The PDK used here is IHP SG13G2 with a modified .lib file: the timing, capacitance and power values were changed, while the .lef, .gds and wire RC files are unchanged. All results below are for the modified .lib, and differ from what the original PDK gives.

--- src/rtl/cnn_layer_sequencer.sv ---
`default_nettype none
// ============================================================================
//  Module      : cnn_layer_sequencer
//  Description : Top-level inference scheduler for the QuickDraw CNN datapath.
//                Drives the layer engines (conv1, pool1, conv2, pool2, fc1,
//                fc2) strictly in order, one start/done handshake per layer,
//                with per-layer timeout detection, abort and cycle counters.
//
//  Ports
//    clk          : clock
//    reset        : asynchronous, active-high reset
//    run          : single-cycle pulse starting a full inference
//    abort        : synchronous abort, highest priority after reset
//    layer_done   : level done flags from the engines
//    layer_start  : one-hot (or zero) registered start levels to the engines
//    busy         : high in ARM, RUN and RELEASE
//    all_done     : sticky success flag
//    error        : sticky timeout flag
//    err_layer    : index of the layer that timed out
//    cur_layer    : index of the layer currently being driven
//    layer_cycles : start-to-done cycle count of the last completed layer
//    total_cycles : cycles from run accepted to FINISH entry (saturating)
//
//  Revision    : 1.0  initial release
// ============================================================================
module cnn_layer_sequencer #(
    parameter int NUM_LAYERS     = 6,
    parameter int TIMEOUT_CYCLES = 1048576,
    parameter int CNT_W          = 32,
    localparam int c_IDX_W       = (NUM_LAYERS > 1) ? $clog2(NUM_LAYERS) : 1
) (
    input  logic                  clk,
    input  logic                  reset,
    input  logic                  run,
    input  logic                  abort,
    input  logic [NUM_LAYERS-1:0] layer_done,
    output logic [NUM_LAYERS-1:0] layer_start,
    output logic                  busy,
    output logic                  all_done,
    output logic                  error,
    output logic [c_IDX_W-1:0]    err_layer,
    output logic [c_IDX_W-1:0]    cur_layer,
    output logic [CNT_W-1:0]      layer_cycles,
    output logic [CNT_W-1:0]      total_cycles
);

    localparam logic [c_IDX_W-1:0]    c_LAST_LAYER = c_IDX_W'(NUM_LAYERS - 1);
    localparam logic [c_IDX_W-1:0]    c_IDX_ONE    = c_IDX_W'(1);
    localparam logic [CNT_W-1:0]      c_CNT_ONE    = CNT_W'(1);
    localparam logic [CNT_W-1:0]      c_TIMEOUT_M1 = CNT_W'(TIMEOUT_CYCLES - 1);
    localparam logic [NUM_LAYERS-1:0] c_START_ONE  = NUM_LAYERS'(1);

    typedef enum logic [2:0] {
        S_IDLE    = 3'd0,
        S_ARM     = 3'd1,
        S_RUN     = 3'd2,
        S_RELEASE = 3'd3,
        S_FINISH  = 3'd4,
        S_ERROR   = 3'd5
    } state_t;

    state_t                  r_state,        w_state_nxt;
    logic [c_IDX_W-1:0]      r_cur_layer,    w_cur_layer_nxt;
    logic [CNT_W-1:0]        r_timer,        w_timer_nxt;
    logic [CNT_W-1:0]        r_layer_cycles, w_layer_cycles_nxt;
    logic [CNT_W-1:0]        r_total_cycles, w_total_cycles_nxt;
    logic                    r_all_done,     w_all_done_nxt;
    logic                    r_error,        w_error_nxt;
    logic [c_IDX_W-1:0]      r_err_layer,    w_err_layer_nxt;
    logic [NUM_LAYERS-1:0]   r_layer_start,  w_layer_start_nxt;

    logic                    w_done_cur;
    logic                    w_timeout;
    logic [CNT_W-1:0]        w_total_inc;

    // Only the engine currently being driven is listened to.
    assign w_done_cur  = layer_done[r_cur_layer];
    // >= rather than == so that a timer which slipped past the limit while
    // leaving ARM can still trip the timeout in RUN.
    assign w_timeout   = (r_timer >= c_TIMEOUT_M1);
    assign w_total_inc = (r_total_cycles == '1) ? r_total_cycles
                                                : r_total_cycles + c_CNT_ONE;

    // ------------------------------------------------------------------
    // State and datapath registers
    // ------------------------------------------------------------------
    always_ff @(posedge clk or posedge reset) begin
        if (reset) begin
            r_state        <= S_IDLE;
            r_cur_layer    <= '0;
            r_timer        <= '0;
            r_layer_cycles <= '0;
            r_total_cycles <= '0;
            r_all_done     <= 1'b0;
            r_error        <= 1'b0;
            r_err_layer    <= '0;
            r_layer_start  <= '0;
        end else begin
            r_state        <= w_state_nxt;
            r_cur_layer    <= w_cur_layer_nxt;
            r_timer        <= w_timer_nxt;
            r_layer_cycles <= w_layer_cycles_nxt;
            r_total_cycles <= w_total_cycles_nxt;
            r_all_done     <= w_all_done_nxt;
            r_error        <= w_error_nxt;
            r_err_layer    <= w_err_layer_nxt;
            r_layer_start  <= w_layer_start_nxt;
        end
    end

    // ------------------------------------------------------------------
    // Next-state and next-datapath logic
    // ------------------------------------------------------------------
    always_comb begin
        w_state_nxt        = r_state;
        w_cur_layer_nxt    = r_cur_layer;
        w_timer_nxt        = r_timer;
        w_layer_cycles_nxt = r_layer_cycles;
        w_total_cycles_nxt = r_total_cycles;
        w_all_done_nxt     = r_all_done;
        w_error_nxt        = r_error;
        w_err_layer_nxt    = r_err_layer;

        if (abort) begin
            // Counters and the error flag are left intact for post-mortem.
            w_state_nxt    = S_IDLE;
            w_all_done_nxt = 1'b0;
        end else begin
            case (r_state)
                S_IDLE, S_FINISH, S_ERROR: begin
                    if (run) begin
                        w_state_nxt        = S_ARM;
                        w_cur_layer_nxt    = '0;
                        w_all_done_nxt     = 1'b0;
                        w_error_nxt        = 1'b0;
                        w_total_cycles_nxt = '0;
                        w_timer_nxt        = '0;
                    end
                end

                S_ARM: begin
                    // A done still high here is left over from the previous
                    // inference; wait for the engine to clear it on start.
                    w_total_cycles_nxt = w_total_inc;
                    if (!w_done_cur) begin
                        w_state_nxt = S_RUN;
                        w_timer_nxt = r_timer + c_CNT_ONE;
                    end else if (w_timeout) begin
                        w_state_nxt     = S_ERROR;
                        w_error_nxt     = 1'b1;
                        w_err_layer_nxt = r_cur_layer;
                    end else begin
                        w_timer_nxt = r_timer + c_CNT_ONE;
                    end
                end

                S_RUN: begin
                    w_total_cycles_nxt = w_total_inc;
                    // Done is tested before timeout so a same-cycle done wins.
                    if (w_done_cur) begin
                        w_state_nxt        = S_RELEASE;
                        w_layer_cycles_nxt = r_timer + c_CNT_ONE;
                    end else if (w_timeout) begin
                        w_state_nxt     = S_ERROR;
                        w_error_nxt     = 1'b1;
                        w_err_layer_nxt = r_cur_layer;
                    end else begin
                        w_timer_nxt = r_timer + c_CNT_ONE;
                    end
                end

                S_RELEASE: begin
                    w_total_cycles_nxt = w_total_inc;
                    if (r_cur_layer == c_LAST_LAYER) begin
                        w_state_nxt    = S_FINISH;
                        w_all_done_nxt = 1'b1;
                    end else begin
                        w_state_nxt     = S_ARM;
                        w_cur_layer_nxt = r_cur_layer + c_IDX_ONE;
                        w_timer_nxt     = '0;
                    end
                end

                default: begin
                    w_state_nxt = S_IDLE;
                end
            endcase
        end

        // Starts are decoded from the next state so they come straight off a
        // flop and are guaranteed one-hot or zero.
        w_layer_start_nxt = '0;
        if ((w_state_nxt == S_ARM) || (w_state_nxt == S_RUN)) begin
            w_layer_start_nxt = c_START_ONE << w_cur_layer_nxt;
        end
    end

    // ------------------------------------------------------------------
    // Outputs
    // ------------------------------------------------------------------
    assign layer_start  = r_layer_start;
    assign busy         = (r_state == S_ARM) || (r_state == S_RUN) ||
                          (r_state == S_RELEASE);
    assign all_done     = r_all_done;
    assign error        = r_error;
    assign err_layer    = r_err_layer;
    assign cur_layer    = r_cur_layer;
    assign layer_cycles = r_layer_cycles;
    assign total_cycles = r_total_cycles;

endmodule
`default_nettype wire

--- config.mk ---
export PLATFORM = ihp-sg13g2
export DESIGN_NAME = cnn_layer_sequencer
export DESIGN_NICKNAME = d
export VERILOG_FILES = /design/src/rtl/cnn_layer_sequencer.sv
export SDC_FILE = /design/constraint.sdc
export NUM_CORES = 1
export LEC_CHECK = 0
export BUFFER_PORTS_ARGS = -buffer_cell sg13g2_buf_4
export CORE_UTILIZATION = 50
export CTS_BUF_LIST = sg13g2_buf_4 sg13g2_buf_8
export CTS_CLUSTER_SIZE = 8
export DETAILED_ROUTE_END_ITERATION = 10
export GPL_TIMING_DRIVEN = 0
export LIB_FILES = /design/modified/sg13g2_stdcell_typ_1p20V_25C.lib
export PLACE_DENSITY = 0.74
export SETUP_SLACK_MARGIN = 0.3
export SYNTH_ARGS = -nofsm -noshare
export SYNTH_HDL_FRONTEND = slang
export SYNTH_SLANG_ARGS = --single-unit
--- constraint.sdc ---
create_clock -name clk -period 3.3 [get_ports clk]
set_input_delay 0.165 -clock clk [delete_from_list [all_inputs] [get_ports clk]]
set_output_delay 0.165 -clock clk [all_outputs]
set_load 0.005 [all_outputs]
--- ihp-sg13g2_excerpts/config.mk ---
# Excerpt of ihp-sg13g2/config.mk
# The design's config.mk overrides what is set with ?=.
export DONT_USE_CELLS += \
sg13g2_lgcp_1 \
sg13g2_sighold \
sg13g2_slgcp_1 \
sg13g2_dfrbp_2
export IO_PLACER_V ?= Metal2
export IO_PLACER_H ?= Metal3
export CORE_MARGIN ?= 17.5
export PLACE_DENSITY ?= 0.65
export MIN_ROUTING_LAYER    ?= Metal2
export MAX_ROUTING_LAYER    ?= Metal5
--- ihp-sg13g2_excerpts/tech.lef ---
# Excerpt of ihp-sg13g2/lef/sg13g2_tech.lef
LAYER Metal2
  TYPE ROUTING ;
  DIRECTION VERTICAL ;
  PITCH 0.48 ;
  WIDTH 0.20 ;
END Metal2
LAYER Metal3
  TYPE ROUTING ;
  DIRECTION HORIZONTAL ;
  PITCH 0.42 ;
  WIDTH 0.20 ;
END Metal3
LAYER Metal4
  TYPE ROUTING ;
  DIRECTION VERTICAL ;
  PITCH 0.48 ;
  WIDTH 0.20 ;
END Metal4
LAYER Metal5
  TYPE ROUTING ;
  DIRECTION HORIZONTAL ;
  PITCH 0.42 ;
  WIDTH 0.20 ;
END Metal5
# Excerpt of ihp-sg13g2/lef/sg13g2_stdcell.lef
SITE CoreSite
  CLASS CORE ;
  SIZE 0.48 BY 3.78 ;
END CoreSite
--- ihp-sg13g2_excerpts/setRC.tcl ---
# Excerpt of ihp-sg13g2/setRC.tcl
# Resistance in kohm and capacitance in pF, per um of wire. Final timing uses extracted values instead.
set_layer_rc -layer Metal2 -resistance 2.53519E-03 -capacitance 1.69121E-04
set_layer_rc -layer Metal3 -resistance 1.54329E-03 -capacitance 1.82832E-04
set_layer_rc -layer Metal4 -resistance 6.31424E-04 -capacitance 1.66454E-04
set_layer_rc -layer Metal5 -resistance 6.84051E-04 -capacitance 8.57431E-05
set_wire_rc -signal -resistance 2.07259E-03 -capacitance 1.73072E-04
set_wire_rc -clock -resistance 2.48603E-03 -capacitance 1.44812E-04
--- ihp-sg13g2_excerpts/modified/cells.lib ---
/* Modified .lib (not the original IHP SG13G2 values) */
/* An excerpt, not the whole library; the values are the modified ones that the flow read. It holds,
   for a selection of cell families, the type with the most instances after synthesis (run 1). Some
   cells of the worst setup path after synthesis (run 1) are included. Some of that path's arcs have
   their delay table, with only the index points near the path's slews and loads. Further tables are
   examples, with their first few index points only. Everything else is left out. */
/* /design/modified/sg13g2_stdcell_typ_1p20V_25C.lib (modified) */
library (sg13g2_stdcell_typ_1p20V_25C) {
  delay_model : table_lookup;
  capacitive_load_unit (1,pf);
  leakage_power_unit : "1pW";
  time_unit : "1ns";
  voltage_unit : "1V";
  input_threshold_pct_fall : 50;
  input_threshold_pct_rise : 50;
  nom_voltage : 1.2;
  output_threshold_pct_fall : 50;
  output_threshold_pct_rise : 50;
  slew_lower_threshold_pct_fall : 20;
  slew_lower_threshold_pct_rise : 20;
  slew_upper_threshold_pct_fall : 80;
  slew_upper_threshold_pct_rise : 80;
  power_lut_template (POWER_7x7ds1) {
    variable_1 : input_transition_time;
    variable_2 : total_output_net_capacitance;
  }
  lu_table_template (TIMING_DELAY_7x7ds1) {
    variable_1 : input_net_transition;
    variable_2 : total_output_net_capacitance;
  }
  power_lut_template (passive_POWER_7x1ds1) {
    variable_1 : input_transition_time;
  }
  cell (sg13g2_a21oi_1) {
    area : 9.072;
    cell_leakage_power : 76.6996;
    pin (Y) {
      direction : "output";
      function : "!((A1*A2)+B1)";
      timing () {
        related_pin : "A1";
        timing_sense : negative_unate;
        timing_type : combinational;
        cell_rise (TIMING_DELAY_7x7ds1) {
          index_1 ("0.0186, 0.0966");
          index_2 ("0.001, 0.0234, 0.039");
          values ( \
            "0.0487866, 0.185851, 0.279485", \
            "0.0755537, 0.219608, 0.313684" \
          );
        }
      }
      internal_power () {
        related_pin : "B1";
        rise_power (POWER_7x7ds1) {
          index_1 ("0.0186, 0.0966");
          index_2 ("0.001, 0.0234");
          values ( \
            "0.00185202, 0.00222153", \
            "0.00180293, 0.00201601" \
          );
        }
      }
    }
    pin (A1) {
      direction : "input";
      capacitance : 0.00319476;
    }
    pin (A2) {
      direction : "input";
      capacitance : 0.00323246;
    }
    pin (B1) {
      direction : "input";
      capacitance : 0.00305099;
    }
  }
  cell (sg13g2_and2_1) {
    area : 9.072;
    cell_leakage_power : 191.278;
    pin (X) {
      direction : "output";
      function : "(A*B)";
      timing () {
        related_pin : "A";
        timing_sense : positive_unate;
        timing_type : combinational;
        cell_rise (TIMING_DELAY_7x7ds1) {
          index_1 ("0.0186, 0.0966, 0.174");
          index_2 ("0.001, 0.0234");
          values ( \
            "0.0689494, 0.140485", \
            "0.102427, 0.174975", \
            "0.124395, 0.197803" \
          );
        }
      }
    }
    pin (A) {
      direction : "input";
      capacitance : 0.00269511;
    }
    pin (B) {
      direction : "input";
      capacitance : 0.00268829;
    }
  }
  cell (sg13g2_buf_1) {
    area : 7.2576;
    cell_leakage_power : 99.2853;
    pin (X) {
      direction : "output";
      function : "A";
    }
    pin (A) {
      direction : "input";
      capacitance : 0.0026029;
    }
  }
  cell (sg13g2_buf_8) {
    area : 23.5872;
    pin (X) {
      direction : "output";
      function : "A";
      timing () {
        related_pin : "A";
        timing_sense : positive_unate;
        timing_type : combinational;
        cell_fall (TIMING_DELAY_7x7ds1) {
          index_1 ("0.0186, 0.0966");
          index_2 ("0.001, 0.1872, 0.312");
          values ( \
            "0.110321, 0.225022, 0.287529", \
            "0.175346, 0.292164, 0.354776" \
          );
        }
      }
    }
    pin (A) {
      direction : "input";
      capacitance : 0.00985065;
    }
  }
  cell (sg13g2_dfrbpq_1) {
    area : 48.9888;
    cell_leakage_power : 495.201;
    pin (Q) {
      direction : "output";
      function : "IQ";
      timing () {
        related_pin : "CLK";
        timing_sense : non_unate;
        timing_type : rising_edge;
        cell_rise (TIMING_DELAY_7x7ds1) {
          index_1 ("0.0186, 0.0966");
          index_2 ("0.001, 0.0234");
          values ( \
            "0.206332, 0.292454", \
            "0.255926, 0.342807" \
          );
        }
      }
    }
    pin (CLK) {
      direction : "input";
      capacitance : 0.00238192;
      internal_power () {
        rise_power (passive_POWER_7x1ds1) {
          index_1 ("0.0186, 0.0966, 0.174");
          values ( \
            "0.0118201, 0.0114067, 0.011435" \
          );
        }
      }
    }
    pin (D) {
      direction : "input";
      capacitance : 0.00122087;
    }
    pin (RESET_B) {
      direction : "input";
      capacitance : 0.00437453;
    }
    ff (IQ,IQN) {
      clear : "RESET_B'";
      clocked_on : "CLK";
      next_state : "D";
    }
  }
  cell (sg13g2_inv_1) {
    area : 5.4432;
    cell_leakage_power : 49.7725;
    pin (Y) {
      direction : "output";
      function : "!(A)";
      timing () {
        related_pin : "A";
        timing_sense : negative_unate;
        timing_type : combinational;
        cell_rise (TIMING_DELAY_7x7ds1) {
          index_1 ("0.0186, 0.0966, 0.174");
          index_2 ("0.001, 0.0234, 0.039");
          values ( \
            "0.027968, 0.11546, 0.174266", \
            "0.0541734, 0.173235, 0.234385", \
            "0.0672646, 0.219001, 0.287282" \
          );
        }
      }
    }
    pin (A) {
      direction : "input";
      capacitance : 0.0029248;
    }
  }
  cell (sg13g2_mux2_1) {
    area : 18.144;
    cell_leakage_power : 236.485;
    pin (X) {
      direction : "output";
      function : "(!S*A0)+(S*A1)";
      timing () {
        related_pin : "A0";
        timing_sense : positive_unate;
        timing_type : combinational;
        cell_rise (TIMING_DELAY_7x7ds1) {
          index_1 ("0.0186, 0.0966, 0.174");
          index_2 ("0.001, 0.0234");
          values ( \
            "0.122865, 0.232691", \
            "0.178094, 0.288438", \
            "0.215678, 0.327411" \
          );
        }
      }
    }
    pin (A0) {
      direction : "input";
      capacitance : 0.00330885;
    }
    pin (A1) {
      direction : "input";
      capacitance : 0.00343269;
    }
    pin (S) {
      direction : "input";
      capacitance : 0.00600987;
    }
  }
  cell (sg13g2_nand2_1) {
    area : 7.2576;
    cell_leakage_power : 66.6214;
    pin (Y) {
      direction : "output";
      function : "!(A*B)";
    }
    pin (A) {
      direction : "input";
      capacitance : 0.00294365;
    }
    pin (B) {
      direction : "input";
      capacitance : 0.00303768;
    }
  }
  cell (sg13g2_nand4_1) {
    area : 10.8864;
    pin (Y) {
      direction : "output";
      function : "!(A*B*C*D)";
      timing () {
        related_pin : "A";
        timing_sense : negative_unate;
        timing_type : combinational;
        cell_fall (TIMING_DELAY_7x7ds1) {
          index_1 ("0.0186, 0.0966");
          index_2 ("0.001, 0.0234");
          values ( \
            "0.0942846, 0.389746", \
            "0.137418, 0.444677" \
          );
        }
      }
    }
    pin (A) {
      direction : "input";
      capacitance : 0.00292845;
    }
    pin (B) {
      direction : "input";
      capacitance : 0.00307055;
    }
    pin (C) {
      direction : "input";
      capacitance : 0.00308965;
    }
    pin (D) {
      direction : "input";
      capacitance : 0.00305933;
    }
  }
  cell (sg13g2_nor2_1) {
    area : 7.2576;
    cell_leakage_power : 84.582;
    pin (Y) {
      direction : "output";
      function : "!(A+B)";
    }
    pin (A) {
      direction : "input";
      capacitance : 0.00264539;
    }
    pin (B) {
      direction : "input";
      capacitance : 0.00253958;
    }
  }
  cell (sg13g2_nor4_2) {
    area : 21.7728;
    pin (Y) {
      direction : "output";
      function : "!(A+B+C+D)";
      timing () {
        related_pin : "B";
        timing_sense : negative_unate;
        timing_type : combinational;
        cell_rise (TIMING_DELAY_7x7ds1) {
          index_1 ("0.3294, 0.6408, 1.263");
          index_2 ("0.001, 0.0468, 0.078");
          values ( \
            "0.229187, 0.629005, 0.878609", \
            "0.265971, 0.725003, 0.98551", \
            "0.30768, 0.874987, 1.16547" \
          );
        }
      }
    }
    pin (A) {
      direction : "input";
      capacitance : 0.00501023;
    }
    pin (B) {
      direction : "input";
      capacitance : 0.00497393;
    }
    pin (C) {
      direction : "input";
      capacitance : 0.00493469;
    }
    pin (D) {
      direction : "input";
      capacitance : 0.00481455;
    }
  }
  cell (sg13g2_o21ai_1) {
    area : 9.072;
    cell_leakage_power : 101.312;
    pin (Y) {
      direction : "output";
      function : "!((A1+A2)*B1)";
      timing () {
        related_pin : "A1";
        timing_sense : negative_unate;
        timing_type : combinational;
        cell_rise (TIMING_DELAY_7x7ds1) {
          index_1 ("0.174, 0.3294");
          index_2 ("0.001, 0.0234, 0.039");
          values ( \
            "0.135522, 0.33768, 0.466241", \
            "0.166814, 0.39808, 0.532038" \
          );
        }
      }
      timing () {
        related_pin : "A2";
        timing_sense : negative_unate;
        timing_type : combinational;
        cell_fall (TIMING_DELAY_7x7ds1) {
          index_1 ("0.0186, 0.0966");
          index_2 ("0.001, 0.0234");
          values ( \
            "0.0467937, 0.159071", \
            "0.0744531, 0.200802" \
          );
        }
      }
      internal_power () {
        related_pin : "B1";
        rise_power (POWER_7x7ds1) {
          index_1 ("0.0186, 0.0966, 0.174");
          index_2 ("0.001, 0.0234");
          values ( \
            "0.00195054, 0.00254204", \
            "0.0017739, 0.00227019", \
            "0.00194467, 0.00210359" \
          );
        }
      }
    }
    pin (A1) {
      direction : "input";
      capacitance : 0.00411329;
    }
    pin (A2) {
      direction : "input";
      capacitance : 0.00407553;
    }
    pin (B1) {
      direction : "input";
      capacitance : 0.00391575;
    }
  }
  cell (sg13g2_or2_1) {
    area : 9.072;
    cell_leakage_power : 153.959;
    pin (X) {
      direction : "output";
      function : "(A+B)";
      timing () {
        related_pin : "A";
        timing_sense : positive_unate;
        timing_type : combinational;
        cell_rise (TIMING_DELAY_7x7ds1) {
          index_1 ("0.0186, 0.0966");
          index_2 ("0.001, 0.0234, 0.039");
          values ( \
            "0.0924414, 0.200639, 0.271869", \
            "0.15339, 0.262446, 0.333763" \
          );
        }
      }
    }
    pin (A) {
      direction : "input";
      capacitance : 0.00246875;
    }
    pin (B) {
      direction : "input";
      capacitance : 0.00229712;
    }
  }
  cell (sg13g2_xnor2_1) {
    area : 14.5152;
    cell_leakage_power : 239.563;
    pin (Y) {
      direction : "output";
      function : "!(A^B)";
      timing () {
        related_pin : "A";
        timing_sense : non_unate;
        timing_type : combinational;
        cell_rise (TIMING_DELAY_7x7ds1) {
          index_1 ("0.0186, 0.0966");
          index_2 ("0.001, 0.0234, 0.039");
          values ( \
            "0.0592917, 0.203192, 0.301218", \
            "0.0893122, 0.238255, 0.336678" \
          );
        }
      }
    }
    pin (A) {
      direction : "input";
      capacitance : 0.00618397;
    }
    pin (B) {
      direction : "input";
      capacitance : 0.00559714;
    }
  }
}
Results with the modified .lib:
# Yosys cells after proc, flatten, opt, wreduce, memory -nomap -nowiden
# Cells that the tools add are included.
# word_totals
reg_bits,113
latchBits,0
ramBits,0
mem_bits_ro,0
in_bits,10
output_inout_bits,79
mem_count,0
# classes
addsub,3
n_mul,0
div,0
order_cmp,2
n_eq_ne,16
shifts,1
muxes,34
bitwise_logic,1
reduce_logical,17
# ops
cell,n
32-bit two-way mux,6
32-bit case mux with 4 select lines,1
32-bit by 1-bit adder with 32-bit output (second input constant),2
32-bit case mux with 2 select lines,1
3-bit two-way mux,12
32-bit equality test (second input constant),1
32-bit by 20-bit greater-or-equal comparator with 1-bit output (second input constant),1
3-bit case mux with 2 select lines,2
3-bit case mux with 4 select lines,1
2-bit inequality test (second input constant),5
5-bit AND reduction,2
3-bit by 2-bit equality test with 1-bit output (second input constant),3
3-bit equality test (second input constant),3
4-bit AND reduction,2
1-bit two-way mux,7
3-bit by 1-bit equality test with 1-bit output (second input constant),2
6-bit two-way mux,1
3-bit inequality test (second input constant),2
3-bit AND reduction,2
3-bit nonzero test,2
3-bit OR reduction,2
1-bit by 3-bit << shifter with 6-bit output (first input constant),1
3-bit by 4-bit < comparator with 1-bit output (second input constant),1
2-bit nonzero test,2
8 further kinds,10

# Logic depth before layout (Yosys ltp)
# Gate-level depths: netlist (run 1).
# depth
word_depth,8
ltp_mapped,11
ltp_nobuf,7

# Worst setup path before layout (run 1)
# No wires, ideal clock.
# synth_timing
path_type,reg2reg
start,"reg r_total_cycles[0], in the netlist total_cycles[0]"
end,"reg r_total_cycles[2], in the netlist total_cycles[2]"
setup_time_ns,0.168
arrival_time_ns,2.285
required_ns,3.132
setup_slack_ns,0.847
path_stages_with_launch,11
path_buffers,3
synth_period_minus_slack_ns,2.453
path_cell_list,dfrbpq_1 > buf_8 > nand4_1 > nor4_2 > nand4_1 > o21ai_1 > buf_8 > nor2_2 > buf_8 > nand3_1 > o21ai_1
# synth_between
elab_chain_len,3
elab_cells_between_ends,6
classes_between,add/sub (1); eq/ne (2); mux (2); reduce/logical (1)
# synth_lines
item,line_no,rtl
from (decl),66,"logic [CNT_W-1:0] r_total_cycles, w_total_cycles_nxt;"
from (signal assigned),103,r_total_cycles <= w_total_cycles_nxt;
32-bit by 1-bit adder with 32-bit output / 32-bit equality test (equally long branches),"82, 81",
32-bit two-way mux / 2-bit inequality test (equally long branches),n/a,
32-bit case mux with 2 select lines / 4-bit AND reduction (equally long branches),n/a,
# Several ways; a longest one is shown, not always the timed one. The select of a mux whose other input is x is not followed.
# A chain may end at the register's enable or synchronous reset.

# Worst setup path after layout (run 1)
# layout_timing
start,"reg r_total_cycles[0], in the netlist total_cycles[0]"
end,"reg r_total_cycles[17], in the netlist total_cycles[17]"
# Same word-level chain as after synthesis.

# The excerpt's cells in the synthesized netlist (run 1)
# synth_cell_usage
cell,n,area_um2
dfrbpq_1,113,5535.7
o21ai_1,92,834.6
nor2_1,80,580.6
a21oi_1,78,707.6
nand2_1,61,442.7
and2_1,25,226.8
buf_1,23,166.9
inv_1,23,125.2
or2_1,17,154.2
nand4_1,12,130.6
xnor2_1,11,159.7
buf_8,10,235.9
mux2_1,6,108.9
nor4_2,3,65.3
other types (19),177,1943.1
total,731,11417.9

# Cell delays on the worst setup path before layout (run 1)
# No wires, ideal clock.
# synth_launch
path_type,reg2reg
launch_clock_arrival_ns,0.0000
# synth_arcs
cell,arc,edges,in_slew_ns,output_load_pF,arc_delay_ns,out_arrival_ns
dfrbpq_1,CLK to Q,rise to rise,0.0000,0.0150,0.2483,0.2483
buf_8,A to X,rise to rise,0.0936,0.0249,0.1780,0.4263
nand4_1,A to Y,rise to fall,0.0512,0.0153,0.3039,0.7302
nor4_2,B to Y,fall to rise,0.3432,0.0059,0.2740,1.0042
nand4_1,B to Y,rise to fall,0.1846,0.0107,0.3350,1.3392
o21ai_1,A1 to Y,fall to rise,0.2751,0.0100,0.2449,1.5840
buf_8,A to X,rise to rise,0.1879,0.0467,0.2454,1.8294
nor2_2,B to Y,rise to fall,0.0762,0.0281,0.1114,1.9408
buf_8,A to X,fall to fall,0.0813,0.0319,0.1819,2.1227
nand3_1,C to Y,fall to rise,0.0515,0.0043,0.0900,2.2127
o21ai_1,A2 to Y,rise to fall,0.0859,0.0012,0.0720,2.2846
# synth_path_end
arrival_time_ns,2.2846
required_ns,3.1321
setup_slack_ns,0.8475

Results with the modified .lib:
==> results of run 1 <==
-- critical path, stage by stage, from the launching register on --
cell             delay (ps)
sg13g2_dfrbpq_2         270
sg13g2_buf_8            150
sg13g2_nand4_1          300
sg13g2_nor4_2           340
sg13g2_nand4_1          530
sg13g2_o21ai_1          300
sg13g2_buf_8            270
sg13g2_nor2_2           130
sg13g2_buf_8            200
sg13g2_buf_16           160
sg13g2_nand2_2           70
sg13g2_o21ai_1          100
-- synthesized netlist by cell type (17+ instances only) --
| cell type | n | area share |
|---|---|---|
| sg13g2_nor3_1 | 18 | 0.014 |
| sg13g2_inv_1 | 23 | 0.011 |
| sg13g2_dfrbpq_1 | 113 | 0.48 |
| sg13g2_buf_1 | 23 | 0.015 |
| sg13g2_nor2_1 | 80 | 0.051 |
| sg13g2_and2_1 | 25 | 0.020 |
| sg13g2_nand2_1 | 61 | 0.039 |
| sg13g2_a21o_1 | 25 | 0.028 |
| sg13g2_nand3_1 | 35 | 0.028 |
| sg13g2_o21ai_1 | 92 | 0.073 |
| sg13g2_a21oi_1 | 78 | 0.062 |
| sg13g2_or2_1 | 17 | 0.014 |
-- kinds of logic (layout without fill, tap and decap cells) --
family / count (synthesis) / count (layout) / synth area share
compound gates: 203 / 203 / 0.172
xor+xnor: 16 / 16 / 0.0203
buf+inv: 73 / 319 / 0.0612
flops: 113 / 113 / 0.485
mux: 6 / 6 / 0.00953
simple gates: 320 / 320 / 0.252
-- power by group --
group	internal, mW	switching, mW
Clock	1.05	0.512
Sequential	2.32	0.0984
Combinational	0.471	0.388
Total	3.84	0.999
-- sequential cells by signal, summed over array words and instances (netlist names) --
signal,flops
cur_layer,3
total_cycles,32
err_layer,3
r_timer,32
layer_start,6
all_done,1
layer_cycles,32
r_state,3
error,1
-- per-stage QoR --
step           instances  setup slack, ps
2_1_floorplan        731              474
3_3_place_gp         819             -665
3_5_place_dp         870             -522
4_1_cts              955              300
5_1_grt              977              103
6_report             977              316
-- timing repair --
action,in CTS,in global routing
setup endpoints to repair,99,97
hold endpoints to repair,2,0
resized for setup,48,57
hold buffers,1,0
setup buffers,20,22
pin swaps,12,17
-- layer usage --
layer	vias up	share of wire
Metal3	238	0.41
Metal4	2	0.051
Metal1	3106	-
Metal5	-	0.00016
Metal2	2885	0.54
-- worst min path at each step --
| stage | startpoint | to | depth (start not counted) |
|---|---|---|---|
| floorplan | error$_DFFE_PP0P_ | error$_DFFE_PP0P_ | 2 |
| global placement | error$_DFFE_PP0P_ | error$_DFFE_PP0P_ | 2 |
| detailed placement | all_done$_DFFE_PP0P_ | all_done$_DFFE_PP0P_ | 2 |
| CTS | run | error$_DFFE_PP0P_ | 5 |
| global route | run | error$_DFFE_PP0P_ | 5 |
| finish | run | error$_DFFE_PP0P_ | 5 |
-- cell type report --
cell class	count	area, sq um
Buffer	50	657
Timing Repair Buffer	182	2330
Clock buffer	49	1160
Multi-Input combinational cell	545	5280
Sequential cell	113	5550
Clock inverter	15	81.6
Inverter	23	125
Fill cell	1057	7040
-- cell usage in the layout, fill, tap and decap left out, types with 30 or more instances in the layout --
cell,count
sg13g2_buf_1,75
sg13g2_nor2_1,80
sg13g2_nand2_1,53
sg13g2_inv_1,38
sg13g2_o21ai_1,92
sg13g2_buf_4,97
sg13g2_nand3_1,35
sg13g2_buf_2,30
sg13g2_dfrbpq_1,106
sg13g2_buf_8,75
sg13g2_a21oi_1,77
==> report_table.html, run 1 <==
<table>
<tr><th>Metric</th><th>Value</th></tr>
<tr><th colspan="2">Pwr</th></tr>
<tr><td>Power per standard cell area</td><td>318 nW/um^2</td></tr>
<tr><td>Total power of the final layout</td><td>4.84 mW</td></tr>
<tr><td>Standby leakage power</td><td>547 nW</td></tr>
<tr><td>Maximum VDD drop</td><td>9370 uV</td></tr>
<tr><th colspan="2">CTS</th></tr>
<tr><td>H-tree Lvls</td><td>5</td></tr>
<tr><td>Clock-pin transition on the worst setup and hold timing paths</td><td>around 40 ps</td></tr>
<tr><td>Clock tree from TritonCTS</td><td>done</td></tr>
<tr><td>Library cell used as clock root buffer</td><td>sg13g2_buf_8</td></tr>
<tr><td>Clock buffer count from CTS</td><td>49</td></tr>
<tr><td>Number of buffers on the longest clock path</td><td>3</td></tr>
<tr><td>Clock latency on the worst-skew pair</td><td>600 ps</td></tr>
<tr><td>Sinks on the clock net</td><td>~110</td></tr>
<tr><th colspan="2">GRT</th></tr>
<tr><td>Metal2 Usage GRT</td><td>0.256</td></tr>
<tr><td>Global-route usage over all layers</td><td>0.0972</td></tr>
<tr><td>Global-route congestion overflow total</td><td>0</td></tr>
<tr><td>Via count of the first global-routing pass</td><td>6002</td></tr>
<tr><td>Maximum number of pins on one net before global-route repair</td><td>17</td></tr>
<tr><td>Wire length of the first global-routing pass</td><td>roughly 40000 um</td></tr>
<tr><td>Number of antenna violations at the first check in global routing</td><td>0</td></tr>
<tr><td>Routing usage on Metal3</td><td>0.143</td></tr>
<tr><td>Layer with the highest usage</td><td>Metal2</td></tr>
<tr><td>Metal4 usage</td><td>0.00155</td></tr>
<tr><th colspan="2">Floorplan</th></tr>
<tr><td>Count of standard-cell rows</td><td>39</td></tr>
<tr><td>Overall die width</td><td>186 um</td></tr>
<tr><td>Area of the core region</td><td>22200 sq um</td></tr>
<tr><td>Area enclosed by the die boundary</td><td>34600 sq um</td></tr>
<tr><td># IOs</td><td>89</td></tr>
<tr><td>Initial core utilization</td><td>0.514</td></tr>
<tr><td>Tapcells inserted</td><td>0</td></tr>
<tr><td>Die height</td><td>186 um</td></tr>
<tr><th colspan="2">Worst setup path</th></tr>
<tr><td>Reg-to-reg setup timing slack</td><td>320 ps</td></tr>
<tr><td>Nature of the critical path endpoint</td><td>flop</td></tr>
<tr><td>Data arrival time at the worst-slack endpoint</td><td>~3400 ps</td></tr>
<tr><td>Launch point of the worst path</td><td>total_cycles[0]$_DFFE_PP0P_</td></tr>
<tr><td>Worst Setup Start Kind</td><td>flop</td></tr>
<tr><td>Required time at the endpoint of the critical path</td><td>3730 ps</td></tr>
<tr><td>Capturing point of the worst reg2reg path</td><td>total_cycles[17]$_DFFE_PP0P_</td></tr>
<tr><td>Critical register-to-register path startpoint</td><td>total_cycles[0]$_DFFE_PP0P_</td></tr>
<tr><td>Worst R2R Path Depth</td><td>11</td></tr>
<tr><td>Worst-path fanout max</td><td>8</td></tr>
<tr><td>Worst Path Class, Setup</td><td>reg -&gt; reg</td></tr>
<tr><td>Capture point of the critical path</td><td>total_cycles[17]$_DFFE_PP0P_</td></tr>
<tr><th colspan="2">Drt</th></tr>
<tr><td>Final WL</td><td>25300 um</td></tr>
<tr><td>DR vias/cell</td><td>6.38</td></tr>
<tr><td>Antenna violation net count after detailed routing</td><td>0</td></tr>
<tr><td>Vias</td><td>6231</td></tr>
<tr><td>Routed length on Metal2</td><td>13700 um</td></tr>
<tr><td>Number of iterations in the first detailed-routing pass</td><td>4</td></tr>
<tr><td>DR WL Metal4</td><td>1300 um</td></tr>
<tr><td>Metal3 routed wirelength</td><td>10300 um</td></tr>
<tr><td>DRC violation total after the first TritonRoute iteration</td><td>460</td></tr>
<tr><td>Total DRC errors in the routed layout</td><td>0</td></tr>
<tr><td>Wire length per cell after detailed routing</td><td>25.8 um</td></tr>
<tr><th colspan="2">Layout</th></tr>
<tr><td>Fraction of final layout cells with drive strength greater than 1</td><td>0.250</td></tr>
<tr><td>Core occupancy in the finished layout</td><td>0.683</td></tr>
<tr><td>Count of nets after finishing</td><td>974</td></tr>
<tr><td>Layout Cell Area excl Fill</td><td>about 15000 sq um</td></tr>
<tr><td>Syn-to-layout area delta</td><td>33.0%</td></tr>
<tr><td>Total inserted antenna cells</td><td>0</td></tr>
<tr><th colspan="2">Timing</th></tr>
<tr><td>Slew Limit Headroom</td><td>0.814</td></tr>
<tr><td>Final hold violations</td><td>0</td></tr>
<tr><td>Slew at the pin closest to its max-slew limit</td><td>467 ps</td></tr>
<tr><td>Number of max-fanout violations in the final report</td><td>1</td></tr>
<tr><td>RSZ-0062 raised after global routing</td><td>yes</td></tr>
<tr><td>Finish-stage setup viols</td><td>0</td></tr>
<tr><td>Max Slew Vio Count</td><td>0</td></tr>
<tr><td>Worst Clk Skew</td><td>12.9 ps</td></tr>
<tr><td>Final worst-path cycle share</td><td>0.904</td></tr>
<tr><td>Min Hold Slack</td><td>~110 ps</td></tr>
<tr><td>Final period demand of the worst path</td><td>2980 ps</td></tr>
<tr><td>Total negative slack for setup checks</td><td>0 ps</td></tr>
<tr><td>Highest achievable clock rate</td><td>335 MHz</td></tr>
<tr><th colspan="2">Logic synthesis</th></tr>
<tr><td>Cell variety after synth</td><td>33</td></tr>
<tr><td>Cell count after synthesis</td><td>~730</td></tr>
<tr><td>Summed instance area of the synthesized netlist</td><td>11400 sq um</td></tr>
<tr><td>Main synth FF type</td><td>sg13g2_dfrbpq_1</td></tr>
<tr><td>Number of synthesized register bits</td><td>approximately 110</td></tr>
<tr><td>Sequential area share after synthesis</td><td>0.485</td></tr>
<tr><td>Syn. warnings</td><td>1</td></tr>
<tr><td>Net count of the mapped netlist</td><td>741</td></tr>
<tr><td>Average size of a mapped cell</td><td>approximately 16 sq um</td></tr>
<tr><th colspan="2">Place</th></tr>
<tr><td>Standard cell area after detailed placement</td><td>around 13000 sq um</td></tr>
<tr><td>HPWL after DPL</td><td>18100 um</td></tr>
<tr><td>Final weighted congestion of routability-driven global placement</td><td>0.513</td></tr>
<tr><td>Count of port buffers added during placement</td><td>88</td></tr>
<tr><th colspan="2">Hold path</th></tr>
<tr><td>Type of the worst min-delay path</td><td>in -&gt; reg</td></tr>
<tr><th colspan="2">Outcome</th></tr>
<tr><td>Violated checks</td><td>fanout limit</td></tr>
<tr><td>Run status</td><td>complete, but fails checks</td></tr>
<tr><th colspan="2">Run</th></tr>
<tr><td>Reported max-cap violation count</td><td>0</td></tr>
</table>
Power figures use the tool's default switching activity.
==> inputs of run 2 (changes only) <==
Settings changed: MAX_ROUTING_LAYER set to Metal4.
Results with the modified .lib:
==> run 2 against run 1 <==
  * The flow still finishes with violations (fanout limit)
  * Count of clock-buffer cells in the layout is the same
  * Via count shrank 1.1%
  * Global-route usage grew 3.7 points
  * Register-to-register slack gained 20 ps
  * Sequential power is essentially flat
  * Sequential share of layout area is the same
  * Largest power group unchanged
==> report_table.html, run 2 (synthesis gave the netlist of run 1 again) <==
<table>
<tr><th>Metric</th><th>Value</th></tr>
<tr><th colspan="2">Timing</th></tr>
<tr><td>Post-layout worst setup margin</td><td>332 ps (+16.0 ps)</td></tr>
<tr><td>RSZ-0062 raised after global routing</td><td>yes</td></tr>
<tr><td>Max Slew Vio Count</td><td>0 (unchanged)</td></tr>
<tr><td>Slew Limit Headroom</td><td>0.817 (+0.00292)</td></tr>
<tr><td>Final period demand of the worst path</td><td>2970 ps (-16.0 ps)</td></tr>
<tr><td>Number of max-fanout violations in the final report</td><td>1 (unchanged)</td></tr>
<tr><td>Final worst-path cycle share</td><td>0.899 (-0.00484)</td></tr>
<tr><td>Worst Clk Skew</td><td>13.5 ps (+0.652 ps)</td></tr>
<tr><td>Slew at the pin closest to its max-slew limit</td><td>459 ps (-7.31 ps)</td></tr>
<tr><td>Final hold violations</td><td>0 (unchanged)</td></tr>
<tr><td>Finish-stage setup viols</td><td>0 (unchanged)</td></tr>
<tr><td>Highest achievable clock rate</td><td>337 MHz (+0.54%)</td></tr>
<tr><th colspan="2">Pwr</th></tr>
<tr><td>Maximum VDD drop</td><td>9370 uV (about the same)</td></tr>
<tr><td>Standby leakage power</td><td>547 nW (unchanged)</td></tr>
<tr><td>Internal power summed over all cells</td><td>3.84 mW (about the same)</td></tr>
<tr><td>Fraction of power spent switching nets</td><td>0.206 (about the same)</td></tr>
<tr><td>Seq pwr share</td><td>0.500 (about the same)</td></tr>
<tr><td>Portion of total power attributed to the clock network</td><td>0.323 (about the same)</td></tr>
<tr><td>Power per standard cell area</td><td>318 nW/um^2 (about the same)</td></tr>
<tr><td>Combinational group share of total power</td><td>0.177 (about the same)</td></tr>
<tr><td>Switching pwr</td><td>0.998 mW (about the same)</td></tr>
<tr><th colspan="2">Worst setup path</th></tr>
<tr><td>Reg-to-reg setup timing slack</td><td>330 ps (+20 ps)</td></tr>
<tr><td>Nature of the critical path endpoint</td><td>flop</td></tr>
<tr><td>Capturing point of the worst reg2reg path</td><td>total_cycles[27]$_DFFE_PP0P_</td></tr>
<tr><td>Critical register-to-register path startpoint</td><td>total_cycles[0]$_DFFE_PP0P_</td></tr>
<tr><td>Required time at the endpoint of the critical path</td><td>3730 ps (about the same)</td></tr>
<tr><td>Critical path, cell by cell</td><td>buf_8, nand4_1, nor4_2, nand4_1, o21ai_1, buf_8, nor2_2, buf_8, buf_16, nand3_1, o21ai_1</td></tr>
<tr><td>Capture point of the critical path</td><td>total_cycles[27]$_DFFE_PP0P_</td></tr>
<tr><td>Cell repeated most along the worst path</td><td>sg13g2_buf_8</td></tr>
<tr><td>Max incr delay on CP</td><td>530 ps (about the same)</td></tr>
<tr><td>Worst Setup Start Kind</td><td>flop</td></tr>
<tr><td>Launch point of the worst path</td><td>total_cycles[0]$_DFFE_PP0P_</td></tr>
<tr><td>Worst R2R Path Depth</td><td>11 (unchanged)</td></tr>
<tr><td>Cell with the largest stage delay on the worst path</td><td>sg13g2_nand4_1</td></tr>
<tr><td>Data arrival time at the worst-slack endpoint</td><td>3400 ps (-20 ps)</td></tr>
<tr><td>Worst Path Class, Setup</td><td>reg -&gt; reg</td></tr>
<tr><td>Worst-path fanout max</td><td>8 (unchanged)</td></tr>
<tr><th colspan="2">GRT</th></tr>
<tr><td>Number of antenna violations at the first check in global routing</td><td>0 (unchanged)</td></tr>
<tr><td>Global-route usage over all layers</td><td>0.134 (+0.0371)</td></tr>
<tr><td>Maximum number of pins on one net before global-route repair</td><td>17 (unchanged)</td></tr>
<tr><td>Via count of the first global-routing pass</td><td>6049 (+0.78%)</td></tr>
<tr><td>Global-route congestion overflow total</td><td>0 (unchanged)</td></tr>
<tr><td>Wire length of the first global-routing pass</td><td>39700 um (about the same)</td></tr>
<tr><th colspan="2">Drt</th></tr>
<tr><td>Wire length per cell after detailed routing</td><td>25.8 um (unchanged)</td></tr>
<tr><td>Vias</td><td>6161 (-1.1%)</td></tr>
<tr><td>Final WL</td><td>25300 um (unchanged)</td></tr>
<tr><td>DR vias/cell</td><td>6.31 (-1.1%)</td></tr>
<tr><td>Antenna violation net count after detailed routing</td><td>0 (unchanged)</td></tr>
<tr><td>DRC violation total after the first TritonRoute iteration</td><td>451 (-2.0%)</td></tr>
<tr><td>Number of iterations in the first detailed-routing pass</td><td>5 (+1)</td></tr>
<tr><td>Total DRC errors in the routed layout</td><td>0 (unchanged)</td></tr>
<tr><th colspan="2">Place</th></tr>
<tr><td>Standard cell area after detailed placement</td><td>13100 sq um (unchanged)</td></tr>
<tr><td>Final weighted congestion of routability-driven global placement</td><td>0.635 (+24%)</td></tr>
<tr><td>HPWL after DPL</td><td>18100 um (unchanged)</td></tr>
<tr><td>Count of port buffers added during placement</td><td>88 (unchanged)</td></tr>
<tr><td>Pre-CTS setup slack</td><td>-522 ps (unchanged)</td></tr>
<tr><th colspan="2">Hold path</th></tr>
<tr><td>Type of the worst min-delay path</td><td>in -&gt; reg</td></tr>
<tr><th colspan="2">CTS</th></tr>
<tr><td>Sinks on the clock net</td><td>113 (unchanged)</td></tr>
<tr><td>Clock buffer count from CTS</td><td>49 (unchanged)</td></tr>
<tr><td>Clock latency on the worst-skew pair</td><td>610 ps (about the same)</td></tr>
<tr><td>H-tree Lvls</td><td>5 (unchanged)</td></tr>
<tr><td>Library cell used as clock root buffer</td><td>sg13g2_buf_8</td></tr>
<tr><td>Clock tree from TritonCTS</td><td>done</td></tr>
<tr><td>Clock-pin transition on the worst setup and hold timing paths</td><td>50 ps (about the same)</td></tr>
<tr><td>Number of buffers on the longest clock path</td><td>3 (unchanged)</td></tr>
<tr><th colspan="2">Floorplan</th></tr>
<tr><td>Area of the core region</td><td>22200 sq um (unchanged)</td></tr>
<tr><td>Initial core utilization</td><td>0.514 (unchanged)</td></tr>
<tr><td>Count of standard-cell rows</td><td>39 (unchanged)</td></tr>
<tr><td>Tapcells inserted</td><td>0 (unchanged)</td></tr>
<tr><td># IOs</td><td>89 (unchanged)</td></tr>
<tr><td>Area enclosed by the die boundary</td><td>34600 sq um (unchanged)</td></tr>
<tr><td>Die height</td><td>186 um (unchanged)</td></tr>
<tr><td>Overall die width</td><td>186 um (unchanged)</td></tr>
<tr><th colspan="2">Layout</th></tr>
<tr><td>Most frequent standard cell in the layout excluding fill and tap cells</td><td>sg13g2_dfrbpq_1</td></tr>
<tr><td>Syn-to-layout area delta</td><td>33.0% (unchanged)</td></tr>
<tr><td>Count of nets after finishing</td><td>974 (unchanged)</td></tr>
<tr><td>Layout Cell Area excl Fill</td><td>15200 sq um (unchanged)</td></tr>
<tr><td>Total inserted antenna cells</td><td>0 (unchanged)</td></tr>
<tr><td>Commonest cells after routing, fill and taps aside</td><td>sg13g2_dfrbpq_1 (106), sg13g2_buf_4 (97), sg13g2_o21ai_1 (92)</td></tr>
<tr><td>Fraction of final layout cells with drive strength greater than 1</td><td>0.250 (unchanged)</td></tr>
<tr><th colspan="2">Run</th></tr>
<tr><td>Reported max-cap violation count</td><td>0 (unchanged)</td></tr>
<tr><th colspan="2">Outcome</th></tr>
<tr><td>Run status</td><td>complete, but fails checks</td></tr>
<tr><td>Violated checks</td><td>fanout limit</td></tr>
</table>
==> run 2: worst max-delay path: cells and delay by family (launching register included) <==
kind                   cells  cell delay (ps)
and+or+nand+nor            5             1370
buffers and inverters      4              760
DFF                        1              270
AOI/OAI and AO/OA          2              400
==> run 2: final cells by class <==
class	instances	area, sq um
buffer	50	657
clock buffer	49	1160
clock inverter	15	81.6
fill	1057	7040
inverter	23	125
multi-input combinational	545	5280
sequential	113	5550
timing repair buffer	182	2330
==> run 2: power groups by stage <==
stage          sequential [mW]  combinational (mW)  clock [mW]
2_1_floorplan             2.43               0.351           0
3_3_place_gp              2.45               0.697           0
3_5_place_dp              2.44               0.741           0
4_1_cts                   2.42               0.791        1.57
5_1_grt                   2.44               0.937        1.65
6_report                  2.42               0.858        1.56
==> run 2: worst min-delay path by stage <==
stage	start	endpoint	slack (ps)	cells after the start
after global routing	run	error$_DFFE_PP0P_	100	5
final	run	error$_DFFE_PP0P_	110	5
after detailed placement	all_done$_DFFE_PP0P_	all_done$_DFFE_PP0P_	380	2
after CTS	run	error$_DFFE_PP0P_	80	5
after global placement	error$_DFFE_PP0P_	error$_DFFE_PP0P_	380	2
after floorplan	error$_DFFE_PP0P_	error$_DFFE_PP0P_	350	2
==> run 2: routing by layer <==
layer   GRT usage  wire length [um]
Metal5          -                 0
Metal4    0.00181              1300
Metal3      0.142             10200
Metal2      0.256             13800
==> run 2: per-stage QoR <==
step / std cells / TNS (ps) / hold slack (ps) / total power, mW / util
finish: 977 / 0 / 106 / 4.83 / 0.683
global route: 977 / 0 / 98.2 / 5.02 / 0.683
CTS: 955 / 0 / 84.8 / 4.78 / 0.661
detailed placement: 870 / -13810 / 378 / 3.18 / 0.588
global placement: 819 / -71450 / 376 / 3.15 / 0.571
floorplan: 731 / 0 / 349 / 2.78 / -
==> run 2: what timing repair did <==
| item | in CTS | in global routing |
|---|---|---|
| hold buffers | 1 | 0 |
| endpoints found under the hold margin | 2 | 0 |
| setup buffers | 20 | 22 |
| pin swaps | 12 | 17 |
| endpoints found under the setup margin | 99 | 97 |
| gates resized for setup | 48 | 57 |
